### config.mk
export PLATFORM = asap7
export DESIGN_NAME = lcd_vram_arbiter
export DESIGN_NICKNAME = d
export VERILOG_FILES = /design/src/rtl/lcd_vram_arbiter_pkg.sv /design/src/rtl/lcd_vram_arbiter_sync_delay.sv /design/src/rtl/lcd_vram_arbiter.sv
export SDC_FILE = /design/constraint.sdc
export NUM_CORES = 1
export LEC_CHECK = 0
export BUFFER_PORTS_ARGS = -buffer_cell BUFx2_ASAP7_75t_R
export CORE_MARGIN = 2
export CORE_UTILIZATION = 40
export CORNER = BC
export DETAILED_ROUTE_END_ITERATION = 10
export PLACE_DENSITY_LB_ADDON = 0.25
export SLEW_MARGIN = 10
export SYNTH_ARGS = -nofsm -noshare
export SYNTH_HDL_FRONTEND = slang
export SYNTH_HIERARCHICAL = 1
export SYNTH_MINIMUM_KEEP_SIZE = 0
export SYNTH_SLANG_ARGS = --single-unit
### constraint.sdc
# times in ps, capacitances in fF
create_clock -name NCLK -period 480 [get_ports NCLK]
set_clock_uncertainty 20 [all_clocks]
set_input_delay 96 -clock NCLK [delete_from_list [all_inputs] [get_ports NCLK]]
set_output_delay 96 -clock NCLK [all_outputs]
set_load 5 [all_outputs]
### src/rtl/lcd_vram_arbiter_pkg.sv
// Shared constants, width helpers and write-FSM encoding for the LCD video-RAM arbiter.
package lcd_vram_arbiter_pkg;

  // Number of address bits needed to index 'value' distinct locations.
  function automatic int clogb2(input int unsigned value);
    int unsigned v;
    int res;
    v   = value - 1;
    res = 0;
    for (int i = 0; i < 32; i++) begin
      if (v > 0) begin
        res++;
        v = v >> 1;
      end
    end
    return res;
  endfunction

  localparam int H_ACT_DEF = 800;
  localparam int V_ACT_DEF = 480;

  localparam int AW = clogb2(H_ACT_DEF * V_ACT_DEF);
  localparam int CW = clogb2(H_ACT_DEF);
  localparam int FW = clogb2(V_ACT_DEF);
  localparam int DW = 24;

  // Idle value of {DEN, HD, VD}: no data enable, syncs deasserted high.
  localparam logic [2:0] SYNC_RST = 3'b011;

  typedef enum logic [1:0] {
    ST_IDLE = 2'd0,
    ST_ACK  = 2'd1,
    ST_WAIT = 2'd2
  } wr_state_t;

endpackage

### src/rtl/lcd_vram_arbiter_sync_delay.sv
// N-stage delay line for {DEN, HD, VD}; also exposes the DEN of stage N-2 for RGB gating.
module lcd_sync_delay
  import lcd_vram_arbiter_pkg::*;
#(
  parameter int N = 3
) (
  input  logic       NCLK,
  input  logic       GREST,
  input  logic [2:0] sync_in,
  output logic [2:0] sync_out,
  output logic       den_tap
);

  logic [3*N-1:0] pipe;

  always_ff @(posedge NCLK or negedge GREST) begin
    if (!GREST) begin
      pipe <= {N{SYNC_RST}};
    end else begin
      pipe <= {pipe[3*N-4:0], sync_in};
    end
  end

  assign sync_out = pipe[3*N-1 -: 3];
  // DEN one stage before the output, so the RGB register lands in step with sync_out.
  assign den_tap  = pipe[3*N-4];

endmodule

### src/rtl/lcd_vram_arbiter.sv
// Shares one single-port video RAM between LCD scan-out (priority) and a req/ack pixel writer.
module lcd_vram_arbiter
  import lcd_vram_arbiter_pkg::*;
#(
  parameter int H_ACT = H_ACT_DEF,
  parameter int V_ACT = V_ACT_DEF
) (
  input  logic          NCLK,
  input  logic          GREST,
  input  logic          DEN_in,
  input  logic          HD_in,
  input  logic          VD_in,
  input  logic [CW-1:0] columna,
  input  logic [FW-1:0] fila,
  input  logic          wr_req,
  input  logic [AW-1:0] wr_addr,
  input  logic [DW-1:0] wr_data,
  output logic          wr_ack,
  output logic          wr_err,
  output logic [AW-1:0] mem_addr,
  output logic          mem_we,
  output logic [DW-1:0] mem_wdata,
  input  logic [DW-1:0] mem_rdata,
  output logic [7:0]    R,
  output logic [7:0]    G,
  output logic [7:0]    B,
  output logic          DEN,
  output logic          HD,
  output logic          VD
);

  localparam logic [AW:0] NPIX = (AW+1)'(H_ACT * V_ACT);

  logic [AW-1:0] fila_w;
  logic [AW-1:0] col_w;
  logic [AW-1:0] row_base;
  logic [AW-1:0] pix_addr;

  assign fila_w = AW'(fila);
  assign col_w  = AW'(columna);

  // Row base as a constant shift-add so no multiplier is inferred.
  generate
    if (H_ACT == 800) begin : g_800
      assign row_base = (fila_w << 9) + (fila_w << 8) + (fila_w << 5);
    end else begin : g_generic
      always_comb begin
        row_base = '0;
        for (int i = 0; i < 32; i++) begin
          if (H_ACT[i]) row_base = row_base + (fila_w << i);
        end
      end
    end
  endgenerate

  assign pix_addr = row_base + col_w;

  logic          den_s;
  logic          hd_s;
  logic          vd_s;
  logic          req_s;
  logic [AW-1:0] rd_addr_s;
  logic [AW-1:0] wa_s;
  logic [DW-1:0] wd_s;

  always_ff @(posedge NCLK or negedge GREST) begin
    if (!GREST) begin
      den_s     <= 1'b0;
      hd_s      <= 1'b1;
      vd_s      <= 1'b1;
      req_s     <= 1'b0;
      rd_addr_s <= '0;
      wa_s      <= '0;
      wd_s      <= '0;
    end else begin
      den_s     <= DEN_in;
      hd_s      <= HD_in;
      vd_s      <= VD_in;
      req_s     <= wr_req;
      rd_addr_s <= pix_addr;
      wa_s      <= wr_addr;
      wd_s      <= wr_data;
    end
  end

  wr_state_t state;
  logic      wa_bad;

  assign wa_bad = ({1'b0, wa_s} >= NPIX);

  // Slot owner per cycle: display read first, then a single write per request.
  always_ff @(posedge NCLK or negedge GREST) begin
    if (!GREST) begin
      state     <= ST_IDLE;
      mem_addr  <= '0;
      mem_we    <= 1'b0;
      mem_wdata <= '0;
      wr_ack    <= 1'b0;
      wr_err    <= 1'b0;
    end else begin
      mem_we <= 1'b0;
      wr_ack <= 1'b0;
      wr_err <= 1'b0;
      if (den_s) mem_addr <= rd_addr_s;
      case (state)
        ST_IDLE: begin
          if (req_s && !den_s) begin
            wr_ack <= 1'b1;
            wr_err <= wa_bad;
            if (!wa_bad) begin
              mem_we    <= 1'b1;
              mem_addr  <= wa_s;
              mem_wdata <= wd_s;
            end
            state <= ST_ACK;
          end
        end
        ST_ACK:  state <= ST_WAIT;
        ST_WAIT: if (!req_s) state <= ST_IDLE;
        default: state <= ST_IDLE;
      endcase
    end
  end

  logic [2:0] sync_d;
  logic       den_tap;

  lcd_sync_delay #(.N(3)) u_sync_delay (
    .NCLK    (NCLK),
    .GREST   (GREST),
    .sync_in ({den_s, hd_s, vd_s}),
    .sync_out(sync_d),
    .den_tap (den_tap)
  );

  assign {DEN, HD, VD} = sync_d;

  logic [DW-1:0] rgb_reg;

  always_ff @(posedge NCLK or negedge GREST) begin
    if (!GREST) begin
      rgb_reg <= '0;
    end else begin
      rgb_reg <= den_tap ? mem_rdata : '0;
    end
  end

  assign R = rgb_reg[23:16];
  assign G = rgb_reg[15:8];
  assign B = rgb_reg[7:0];

endmodule
### asap7_excerpts/config.mk
# Excerpt of asap7/config.mk
# A value set with ?= is a default, which the design's own settings replace.
export DONT_USE_CELLS          = *x1p*_ASAP7* *xp*_ASAP7*
export DONT_USE_CELLS          += SDF* ICG*
export PLACE_DENSITY ?= 0.60
export MIN_ROUTING_LAYER       ?= M2
export MIN_CLK_ROUTING_LAYER   ?= M4
export MAX_ROUTING_LAYER       ?= M7
### asap7_excerpts/tech.lef
# Excerpt of asap7/lef/asap7_tech_1x_201209.lef
LAYER M2
  TYPE ROUTING ;
  DIRECTION HORIZONTAL ;
  WIDTH 0.018 ;
  PITCH 0.045 0.036 ;
END M2
LAYER M3
  TYPE ROUTING ;
  DIRECTION VERTICAL ;
  PITCH 0.036 ;
  WIDTH 0.018 ;
END M3
LAYER M4
  TYPE ROUTING ;
  DIRECTION HORIZONTAL ;
  PITCH 0.048 ;
  WIDTH 0.024 ;
END M4
LAYER M5
  TYPE ROUTING ;
  DIRECTION VERTICAL ;
  PITCH 0.048 ;
  WIDTH 0.024 ;
END M5
LAYER M6
  TYPE ROUTING ;
  DIRECTION HORIZONTAL ;
  PITCH 0.064 ;
  WIDTH 0.032 ;
END M6
LAYER M7
  TYPE ROUTING ;
  DIRECTION VERTICAL ;
  PITCH 0.064 ;
  WIDTH 0.032 ;
  TYPE ROUTING ;
  DIRECTION VERTICAL ;
END M7
# Excerpt of asap7/lef/asap7sc7p5t_28_R_1x_220121a.lef
SITE asap7sc7p5t
  CLASS CORE ;
  SIZE 0.054 BY 0.270 ;
END asap7sc7p5t
### asap7_excerpts/setRC.tcl
# Excerpt of asap7/setRC.tcl
# Resistance in kohm and capacitance in fF, per um of wire. Final timing uses extracted values instead.
set_layer_rc -layer M2 -resistance 4.62311E-02 -capacitance 1.84542E-01
set_layer_rc -layer M3 -resistance 3.63251E-02 -capacitance 1.53955E-01
set_layer_rc -layer M4 -resistance 2.03083E-02 -capacitance 1.89434E-01
set_layer_rc -layer M5 -resistance 1.93005E-02 -capacitance 1.71593E-01
set_layer_rc -layer M6 -resistance 1.18619E-02 -capacitance 1.76146E-01
set_layer_rc -layer M7 -resistance 1.25311E-02 -capacitance 1.47030E-01
set_wire_rc -signal -resistance 3.23151E-02 -capacitance 1.73323E-01
set_wire_rc -clock -resistance 5.13971E-02 -capacitance 1.44549E-01
### asap7_excerpts/cells.lib
/* An excerpt, not the whole library; the values are those that the flow read. Cells: for some kinds
   of gate, the type with the most instances after synthesis of the first run. It also covers part
   of the worst setup path after layout of the first run. Delay tables are given for some arcs of
   that path. Of an arc's conditions, only those that set its delay on the path are kept. Units and
   nominal conditions, the same in each file, are given once. Other cells, attributes and tables are
   omitted. */
/* asap7/lib/NLDM/asap7sc7p5t_INVBUF_RVT_FF_nldm_220122.lib.gz */
library (asap7sc7p5t_INVBUF_RVT_FF_nldm_211120) {
  delay_model : table_lookup;
  capacitive_load_unit (1,ff);
  leakage_power_unit : "1pW";
  time_unit : "1ps";
  voltage_unit : "1V";
  nom_temperature : 0;
  nom_voltage : 0.77;
  operating_conditions (PVT_0P77V_0C) {
    process : 1;
    temperature : 0;
    voltage : 0.77;
  }
  lu_table_template (delay_template_7x7_x1) {
    variable_1 : input_net_transition;
    variable_2 : total_output_net_capacitance;
  }
  cell (INVx1_ASAP7_75t_R) {
    area : 0.04374;
    leakage_power () {
      value : 32.6162;
    }
    pin (Y) {
      direction : output;
      function : "!A";
      timing () {
        related_pin : "A";
        timing_sense : negative_unate;
        timing_type : combinational;
        cell_rise (delay_template_7x7_x1) {
          index_1 ("5, 10, 20, 40, 80, 160, 320");
          index_2 ("0.72, 1.44, 2.88, 5.76, 11.52, 23.04, 46.08");
          values ( \
            "5.14806, 7.10554, 10.9386, 18.4988, 33.611, 63.8098, 124.057", \
            "6.61307, 8.77241, 12.5882, 20.1878, 35.2695, 65.3812, 125.717", \
            "8.68634, 11.5546, 16.0743, 23.6779, 38.7117, 68.7532, 129.057", \
            "11.5826, 15.3862, 21.4407, 30.6086, 45.8807, 76.0423, 136.01", \
            "15.5679, 20.7902, 28.861, 41.2033, 59.6935, 89.9615, 149.886", \
            "21.3729, 28.3053, 39.0587, 55.8996, 80.5968, 117.616, 178.899", \
            "30.1036, 39.2435, 53.6985, 75.924, 109.691, 159.007, 233.942" \
          );
        }
      }
    }
    pin (A) {
      direction : input;
      capacitance : 0.683716;
      rise_capacitance : 0.683678;
      fall_capacitance : 0.683716;
    }
  }
}
/* asap7/lib/NLDM/asap7sc7p5t_OA_RVT_FF_nldm_211120.lib.gz */
library (asap7sc7p5t_OA_RVT_FF_nldm_211120) {
  lu_table_template (delay_template_7x7_x1) {
    variable_1 : input_net_transition;
    variable_2 : total_output_net_capacitance;
  }
  cell (OA211x2_ASAP7_75t_R) {
    area : 0.11664;
    pin (Y) {
      direction : output;
      function : "(A1 * B * C) + (A2 * B * C)";
      timing () {
        related_pin : "C";
        timing_sense : positive_unate;
        timing_type : combinational;
        when : "(A1 * A2 * B)";
        cell_fall (delay_template_7x7_x1) {
          index_1 ("5, 10, 20, 40, 80, 160, 320");
          index_2 ("1.44, 2.88, 5.76, 11.52, 23.04, 46.08, 92.16");
          values ( \
            "27.1437, 30.0481, 34.6625, 42.3958, 56.3538, 83.3534, 137.074", \
            "28.6706, 31.5883, 36.2155, 43.9349, 57.895, 84.929, 138.605", \
            "31.9513, 34.8739, 39.486, 47.2416, 61.2327, 88.2592, 141.959", \
            "39.046, 41.9706, 46.5695, 54.2892, 68.2576, 95.2904, 148.977", \
            "51.105, 54.2167, 59.0118, 66.8086, 80.8461, 107.709, 161.442", \
            "68.6112, 72.0345, 77.2663, 85.5249, 99.8177, 126.838, 180.398", \
            "94.7547, 98.6063, 104.514, 113.382, 128.08, 155.176, 208.584" \
          );
        }
      }
    }
    pin (A1) {
      direction : input;
      capacitance : 0.541166;
      rise_capacitance : 0.536639;
      fall_capacitance : 0.541166;
    }
    pin (A2) {
      direction : input;
      capacitance : 0.570419;
      rise_capacitance : 0.570067;
      fall_capacitance : 0.570419;
    }
    pin (B) {
      direction : input;
      capacitance : 0.437017;
      rise_capacitance : 0.437017;
      fall_capacitance : 0.430291;
    }
    pin (C) {
      direction : input;
      capacitance : 0.447261;
      rise_capacitance : 0.447261;
      fall_capacitance : 0.439142;
    }
  }
  cell (OA21x2_ASAP7_75t_R) {
    area : 0.10206;
    leakage_power () {
      value : 118.393;
    }
    pin (Y) {
      direction : output;
      function : "(A1 * B) + (A2 * B)";
    }
    pin (A1) {
      direction : input;
      capacitance : 0.618357;
      rise_capacitance : 0.61012;
      fall_capacitance : 0.618357;
    }
    pin (A2) {
      direction : input;
      capacitance : 0.64849;
      rise_capacitance : 0.64849;
      fall_capacitance : 0.648421;
    }
    pin (B) {
      direction : input;
      capacitance : 0.636321;
      rise_capacitance : 0.636321;
      fall_capacitance : 0.629252;
    }
  }
}
/* asap7/lib/NLDM/asap7sc7p5t_SIMPLE_RVT_FF_nldm_211120.lib.gz */
library (asap7sc7p5t_SIMPLE_RVT_FF_nldm_250407) {
  lu_table_template (delay_template_7x7) {
    variable_1 : input_net_transition;
    variable_2 : total_output_net_capacitance;
  }
  cell (AND2x2_ASAP7_75t_R) {
    area : 0.08748;
    cell_leakage_power : 91.3895;
    leakage_power () {
      value : 91.3895;
    }
    pin (Y) {
      direction : output;
      function : "(A * B)";
    }
    pin (A) {
      direction : input;
      capacitance : 0.565527;
      rise_capacitance : 0.565527;
      fall_capacitance : 0.554236;
    }
    pin (B) {
      direction : input;
      capacitance : 0.577011;
      rise_capacitance : 0.576139;
      fall_capacitance : 0.577011;
    }
  }
  cell (FAx1_ASAP7_75t_R) {
    area : 0.20412;
    pin (CON) {
      direction : output;
      function : "(!A * !B) + (!A * !CI) + (!B * !CI)";
    }
    pin (SN) {
      direction : output;
      function : "(A * B * !CI) + (A * !B * CI) + (!A * B * CI) + (!A * !B * !CI)";
      timing () {
        related_pin : "CON";
        timing_sense : negative_unate;
        timing_type : combinational_rise;
        when : "(!A * !B * CI)";
        cell_rise (delay_template_7x7) {
          index_1 ("5, 10, 20, 40, 80, 160, 320");
          index_2 ("0.72, 1.44, 2.88, 5.76, 11.52, 23.04, 46.08");
          values ( \
            "8.37064, 11.2409, 16.8314, 27.8786, 49.8797, 93.8211, 181.665", \
            "9.98035, 12.8611, 18.4918, 29.5638, 51.5913, 95.5521, 183.401", \
            "12.8218, 16.15, 21.8342, 32.9483, 55.0037, 98.9777, 186.85", \
            "16.6515, 21.0538, 28.2091, 39.7575, 61.8768, 105.893, 193.825", \
            "21.8325, 27.6352, 37.2531, 52.181, 75.6198, 119.698, 207.678", \
            "29.0808, 36.6809, 49.4258, 69.3199, 100.054, 147.357, 235.385", \
            "39.6029, 49.5919, 66.1028, 92.4013, 133.344, 195.7, 290.761" \
          );
        }
      }
    }
    pin (A) {
      direction : input;
      capacitance : 2.04328;
      rise_capacitance : 2.04328;
      fall_capacitance : 2.0414;
    }
    pin (B) {
      direction : input;
      capacitance : 2.24198;
      rise_capacitance : 2.23871;
      fall_capacitance : 2.24198;
    }
    pin (CI) {
      direction : input;
      capacitance : 1.65129;
      rise_capacitance : 1.64904;
      fall_capacitance : 1.65129;
    }
  }
  cell (NAND2x1_ASAP7_75t_R) {
    area : 0.08748;
    cell_leakage_power : 73.0228;
    leakage_power () {
      value : 73.0228;
    }
    pin (Y) {
      direction : output;
      function : "(!A) + (!B)";
    }
    pin (A) {
      direction : input;
      capacitance : 1.07898;
      rise_capacitance : 1.07898;
      fall_capacitance : 1.04531;
    }
    pin (B) {
      direction : input;
      capacitance : 1.08055;
      rise_capacitance : 1.07894;
      fall_capacitance : 1.08055;
    }
  }
}
/* asap7/lib/NLDM/asap7sc7p5t_SEQ_RVT_FF_nldm_220123.lib */
library (asap7sc7p5t_SEQ_RVT_FF_nldm_220123) {
  cell (DFFASRHQNx1_ASAP7_75t_R) {
    area : 0.37908;
    leakage_power () {
      value : 190.671;
    }
    pin (QN) {
      direction : output;
      function : "IQN";
    }
    pin (CLK) {
      direction : input;
      capacitance : 0.503152;
      rise_capacitance : 0.503152;
      fall_capacitance : 0.502958;
    }
    pin (D) {
      direction : input;
      capacitance : 0.623429;
      rise_capacitance : 0.623429;
      fall_capacitance : 0.620511;
    }
    pin (RESETN) {
      direction : input;
      capacitance : 0.802909;
      rise_capacitance : 0.802909;
      fall_capacitance : 0.800303;
    }
    pin (SETN) {
      direction : input;
      capacitance : 1.16446;
      rise_capacitance : 1.16211;
      fall_capacitance : 1.16446;
    }
    ff (IQN,IQNN) {
      clear : "!SETN";
      clocked_on : "CLK";
      next_state : "!D";
      preset : "!RESETN";
    }
  }
}
Cells and area after synthesis of the first run, for the excerpt's cell types.
Cells by type: DFFASRHQNx1 (number 147, total area 55.725 um2); INVx1 (number 97, total area 4.243 um2); AND2x2 (number 36, total area 3.149 um2); OA21x2 (number 29, total area 2.960 um2); NAND2x1 (number 28, total area 2.449 um2); FAx1 (number 9, total area 1.837 um2); OA211x2 (number 5, total area 0.583 um2); types not in the excerpt (21) (number 146, total area 16.782 um2); total (number 497, total area 87.728 um2).

Worst setup path after layout of the first run, arc by arc. Loads are pin plus wire capacitance. Wire resistance can move a delay away from a plain table lookup.

Path type: input to register. Arrival at the input port: 96.0 ps.

Arc by arc: BUFx2 (arc A->Y, edges fall->fall, wire delay to the input 0.0 ps, slew at the input 0.1 ps, load 1.49 fF, arc delay 11.8 ps); INVx1 (arc A->Y, edges fall->rise, wire delay to the input 0.1 ps, slew at the input 7.1 ps, load 2.39 fF, arc delay 10.2 ps); FAx1 (arc B->CON, edges rise->fall, wire delay to the input 0.2 ps, slew at the input 16.6 ps, load 6.80 fF, arc delay 40.0 ps); FAx1 (arc CON->SN, edges fall->rise, wire delay to the input 0.0 ps, slew at the input 73.0 ps, load 0.91 fF, arc delay 22.3 ps); INVx1 (arc A->Y, edges rise->fall, wire delay to the input 0.1 ps, slew at the input 29.9 ps, load 1.80 fF, arc delay 12.7 ps); FAx1 (arc CI->CON, edges fall->rise, wire delay to the input 0.1 ps, slew at the input 16.2 ps, load 5.13 fF, arc delay 39.7 ps); FAx1 (arc CON->SN, edges rise->fall, wire delay to the input 0.0 ps, slew at the input 75.2 ps, load 3.58 fF, arc delay 33.1 ps); FAx1 (arc B->CON, edges fall->rise, wire delay to the input 0.7 ps, slew at the input 74.7 ps, load 1.74 fF, arc delay 38.5 ps); INVx1 (arc A->Y, edges rise->fall, wire delay to the input 0.1 ps, slew at the input 47.9 ps, load 2.85 fF, arc delay 19.5 ps); OA211x2 (arc A2->Y, edges fall->fall, wire delay to the input 0.2 ps, slew at the input 24.9 ps, load 0.62 fF, arc delay 26.4 ps); AO221x2 (arc C->Y, edges fall->fall, wire delay to the input 0.0 ps, slew at the input 10.0 ps, load 2.85 fF, arc delay 29.5 ps); OA211x2 (arc C->Y, edges fall->fall, wire delay to the input 0.3 ps, slew at the input 14.2 ps, load 0.70 fF, arc delay 28.5 ps); OR4x1 (arc A->Y, edges fall->fall, wire delay to the input 0.1 ps, slew at the input 9.6 ps, load 1.69 fF, arc delay 26.3 ps); AO221x1 (arc B1->Y, edges fall->fall, wire delay to the input 0.2 ps, slew at the input 15.2 ps, load 2.00 fF, arc delay 25.7 ps); XOR2x2 (arc B->Y, edges fall->rise, wire delay to the input 0.3 ps, slew at the input 15.4 ps, load 0.69 fF, arc delay 25.6 ps).

Arrival: 488.4 ps. Required time: 504.7 ps. Slack: 16.3 ps.

==> metrics.cfg, run 1 <==
[worst_setup_path]
worstPathMaxFanout=7
cp.arrival_ps=488
r2r_cells=8
reg2reg_to=mem_wdata[1]
critPathSlowestCell=FAx1
required_ps=505
cp-start-kind=input port
crit_start=fila[0]
critPathKind=input port to register
slowest_delay_ps=73
crit_path_end_kind=register
critPathCapture=rd_addr_s[16]
r2r-start=wa_s[10]
ff2ff_setup_slack_ps=168
crit_chain=BUFx2 > INVx1 > FAx1 > INVx1 > FAx1 > FAx1 > INVx1 > OA211x2 > AO221x2 > OA211x2 > OR4x1 > AO221x1 > XOR2x2

[clock_tree]
cts_resized=0
clockBufferDepth=2
cts_hold_buf=0
clock_latency_ps=65
clk_pin_slew_ps=14
cts-root-buf=BUFx4
htreeDepth=4
clock-sinks=147
cts_tree=done
cts_setup_buffers=0
tritoncts.num_buffers=17

[floorplanning]
rows=54
core_um2=215
initial_core_util_pct=40.8
pin_count=165
die_h_um=18.8
die_w_um=18.8
die_area_um2=354

[drt]
vias=5493
vias_per_cell=5.86
wl_mm=1.76
ant_nets=0
wl_per_cell_um=1.87
drtPass1Iterations=3
route.detailed.drc=0
drtIter0Drc=114

[power]
power_density_nw_per_um2=11500
leakage_nw=51.8
total_power_mw=1.31
ir_worst_vdd_mv=3.33

[synth]
yosys_warnings=33
synthCells=497
ys_types=28
syn_area_per_cell_um2=0.177
seq_area_frac_synth_pct=63.5
ys_ff_latch=147
syn_area_um2=87.7

[finish]
synthToLayoutAreaGrowth_pct=29.8
most-common-layout-cells=BUFx2, DFFASRHQNx1, TIEHIx1
n_antenna_cell=0
final_cells=937
regArea_um2=55.7
final_nets=917
drive_above_1_share_pct=41.1
mostFrequentLayoutCell=BUFx2
fillers=1071
multi_input_area_um2=25.4

[global_route]
grt_overflow_total=0
grtUsageTotal_pct=6.04
grt_pass1_vias=5073
grt_pass1_wl_mm=2.67
grt_max_degree=76

[hold_path]
hp-class=input port to register

[sta]
setup_violations=0
min_period_ps=464
slew_headroom_pct=24.8
max_freq_mhz=2160
drv_slew=0
fin_ws_ps=16.3
hold_viol_final=0
worst_pin_slew_ps=241
fin_crit_sh_pct=96.6
rsz0062_at_grt=false

[placed_design]
place_inst=905
io_buffers=164
place_congestion=0.537
post-place-ws_ps=-40.3
dp_hpwl_mm=1.40

[outcome]
status=complete, no violations

[run]
cap_violations=0

[report_power, final]
group          total (mW)  internal [mW]  switching (mW)
combinational       0.363          0.163           0.200
sequential          0.496          0.467          0.0295
clock               0.451          0.265           0.186
[synth_stat cells]
cell	count	area (µm²)
DFFASRHQNx1	147	55.7
INVx1	97	4.24
AND2x2	36	3.15
OA21x2	29	2.96
NAND2x1	28	2.45
BUFx2	20	1.46
OAI21x1	19	2.22
OA22x2	17	2.48
XOR2x2	17	2.73
AO21x1	13	1.14
XNOR2x2	11	1.76
AND3x1	10	0.875
FAx1	9	1.84
INVx3	9	0.656
AND4x1	5	0.510
MAJx2	5	0.656
OA211x2	5	0.583
OR3x1	5	0.437
AO32x1	3	0.350
AO221x1	2	0.292
OR2x2	2	0.175
TIEHIx1	2	0.0875
AO221x2	1	0.160
AOI211x1	1	0.175
BUFx6f	1	0.146
NOR3x1	1	0.160
OA31x2	1	0.219
OR4x1	1	0.102
[critical path: cells and delay by family]
family	cells	cell delay (ps)
AO/OA/AOI/OAI	4	110
buffers and inverters	4	54
adder cells (fa/ha/maj)	3	174
XOR/XNOR	1	26
AND/OR/NAND/NOR	1	26
[layer usage]
metal	GRT usage, %	wire length, µm
M2	12.9	628
M6	0	0
M3	11.3	794
M7	0	0
M4	2.74	207
M5	3.11	126
[stage by stage]
step / hold slack [ps] / TNS (ps) / util (%) / instance area (µm²)
CTS: 9.82 / 0 / 53.0 / 114
global route: 4.58 / 0 / 53.0 / 114
detailed placement: 11.3 / -90.0 / 50.6 / 109
floorplan: 10.8 / 0 / - / 94.1
global placement: 11.3 / -38.6 / 50.6 / 109
finish: 7.30 / 0 / 53.0 / 114
[worst min path at each step]
stage               cells past startpoint  slack, ps        from                   end
finish                                  1          7  wr_addr[5]               wa_s[5]
global route                            1          5  wr_addr[5]               wa_s[5]
CTS                                     1         10       HD_in                  hd_s
detailed placement                      1         11        vd_s  u_sync_delay/pipe[0]
global placement                        1         11        hd_s  u_sync_delay/pipe[1]
floorplan                               1         11        vd_s  u_sync_delay/pipe[0]
[cell type report]
class | count | area share [%]
Sequential cell | 147 | 48.9
Inverter | 106 | 4.30
Timing Repair Buffer | 176 | 11.5
Tap cell | 108 | 2.77
Tie cell | 147 | 5.65
Clock buffer | 23 | 3.85
Clock inverter | 9 | 0.704
Multi-Input combinational cell | 221 | 22.3
[cell families after synthesis]
logic type | synth area share (%)
other | 0.0997
xor gates and xnor gates | 5.12
adders and majority gates | 2.84
buffers and inverters | 7.41
DFF | 63.5
AOI/OAI and AO/OA | 12.0
and+or+nand+nor | 8.96
(Power assumes the default switching activity.)
==> inputs of run 2 (changes only) <==
clock period = 540 ps   (was 480 ps; I/O delays follow)
==> run 2 against run 1 <==
  * Clock power is 14% lower
  * Combinational power is 13% lower
  * Non-clock buffer count shrank 9
  * Utilization decreased by 0.28 points
  * Count of clock-buffer cells in the layout down 3
  * Worst setup slack improved by 30 ps
  * Cell count fell by 0.96%
  * Total power shrank 13%
  * Critical path depth stayed put
==> metrics.cfg, run 2 (synthesis results as in run 1) <==
[worst_setup_path]
crit_path_end_kind=register
required_ps=565
cp_num_buf_inv=4
critPathKind=input port to register
cp-start-kind=input port
r2r_cells=5
crit_chain=BUFx2 > INVx1 > FAx1 > INVx1 > FAx1 > FAx1 > INVx1 > OA211x2 > AO221x2 > OA211x2 > OR4x1 > AO221x1 > XOR2x2
worstPathMaxFanout=7
critPathSlowestCell=FAx1
cp.arrival_ps=518
path_depth=13
crit_family=adder cells
slowest_delay_ps=73

[power]
internal_power_uw=769
combPwrFrac_pct=27.5
leakage_nw=50.9
total_power_mw=1.14
swShare_pct=32.9
clock_power_share_pct=33.9
power_density_nw_per_um2=10100
ir_worst_vdd_mv=2.84
p_seq_share_pct=38.6
power_switching_uw=376

[drt]
route.m4.wl_um=205
wl_mm=1.72
route.detailed.drc=0
ant_nets=0
wl_per_cell_um=1.86
vias=5332
m3_length_um=763
vias_per_cell=5.75
wl_m2_um=622
drtPass1Iterations=4
drtIter0Drc=197

[outcome]
status=complete, no violations

[sta]
max_freq_mhz=2030
setup_violations=0
slew_headroom_pct=29.3
drv_slew=0
rsz0062_at_grt=false
hold_ws_ps=11.3
min_period_ps=493
fin_crit_sh_pct=91.4
hold_viol_final=0
worst_pin_slew_ps=226

[floorplanning]
die_area_um2=354
rows=54
die_w_um=18.8
initial_core_util_pct=40.8
die_h_um=18.8
pin_count=165
core_um2=215

[placed_design]
place_inst=896
dp_hpwl_mm=1.37
io_buffers=164
place_congestion=0.528

[finish]
utilization_pct=52.7
mostFrequentLayoutCell=BUFx2
drive_above_1_share_pct=40.5
n_antenna_cell=0
final_cells=928
fillers=1098
final_nets=908
most-common-layout-cells=BUFx2, DFFASRHQNx1, TIEHIx1
synthToLayoutAreaGrowth_pct=29.1

[clock_tree]
clock_latency_ps=63
cts_tree=done
clk_pin_slew_ps=13
cts_resized=0
cts_setup_buffers=0
cts_hold_buf=0
clock-sinks=147
clockBufferDepth=2
cts-root-buf=BUFx4
htreeDepth=4
tritoncts.num_buffers=17

[hold_path]
hp-class=register to register
hold_path_depth=1

[global_route]
grt_pass1_wl_mm=2.67
grt_pass1_vias=5214
grt_max_degree=77
grt_overflow_total=0
grtUsageTotal_pct=5.95

[run]
cap_violations=0

[run 2: cell types whose count changed in the layout (fill, tap and decap cells not counted)]
cell,previous run,this run
BUFx3,12,4
INVx4,4,1
INVx5,3,6
BUFx12,3,1
BUFx2,165,164
BUFx6f,1,0
CKINVDCx5p33,0,1
CKINVDCx6p67,0,1
INVx3,11,12
[run 2: final timing paths]
check,from,endpoint,slack (ps)
min in group asynchronous,GREST,mem_wdata[0],40
max,fila[1],rd_addr_s[16],47
min,vd_s,u_sync_delay/pipe[0],11
min reg2reg,vd_s,u_sync_delay/pipe[0],11
max reg2reg,den_s,mem_wdata[8],190
max in group asynchronous,GREST,u_sync_delay/pipe[5],316
[run 2: area by class of cell]
type	count	area [µm²]	share of cell area (%)
inverter	106	4.90	4.32
timing repair buffer	167	12.2	10.8
tap	108	3.15	2.78
sequential	147	55.7	49.2
tie	147	6.43	5.68
clock buffer	20	3.85	3.40
clock inverter	12	1.59	1.40
multi-input combinational	221	25.4	22.4
[run 2: power by group through the flow]
stage | Clock (mW) | Combinational, mW | Sequential, mW
final | 0.388 | 0.315 | 0.442
after global routing | 0.407 | 0.329 | 0.444
after CTS | 0.394 | 0.318 | 0.442
after detailed placement | 0 | 0.317 | 0.449
after global placement | 0 | 0.314 | 0.449
after floorplan | 0 | 0.236 | 0.445
[run 2: through the flow]
| step | worst slack, ps | TNS, ps | cell area (µm²) |
|---|---|---|---|
| 4_1_cts | 48.1 | 0 | 113 |
| 3_5_place_dp | -12.3 | -12.3 | 108 |
| 3_3_place_gp | -3.35 | -3.35 | 108 |
| 5_1_grt | 33.5 | 0 | 113 |
| 6_report | 46.6 | 0 | 113 |
| 2_1_floorplan | 62.9 | 0 | 94.1 |
[run 2: layer usage]
metal	share of wire, %	vias up	GRT usage (%)
M1	-	1988	-
M2	36	2915	12.8
M3	44	331	11.0
M4	12	96	2.65
M5	7.6	2	3.08
M6	0	0	0
M7	0	-	0
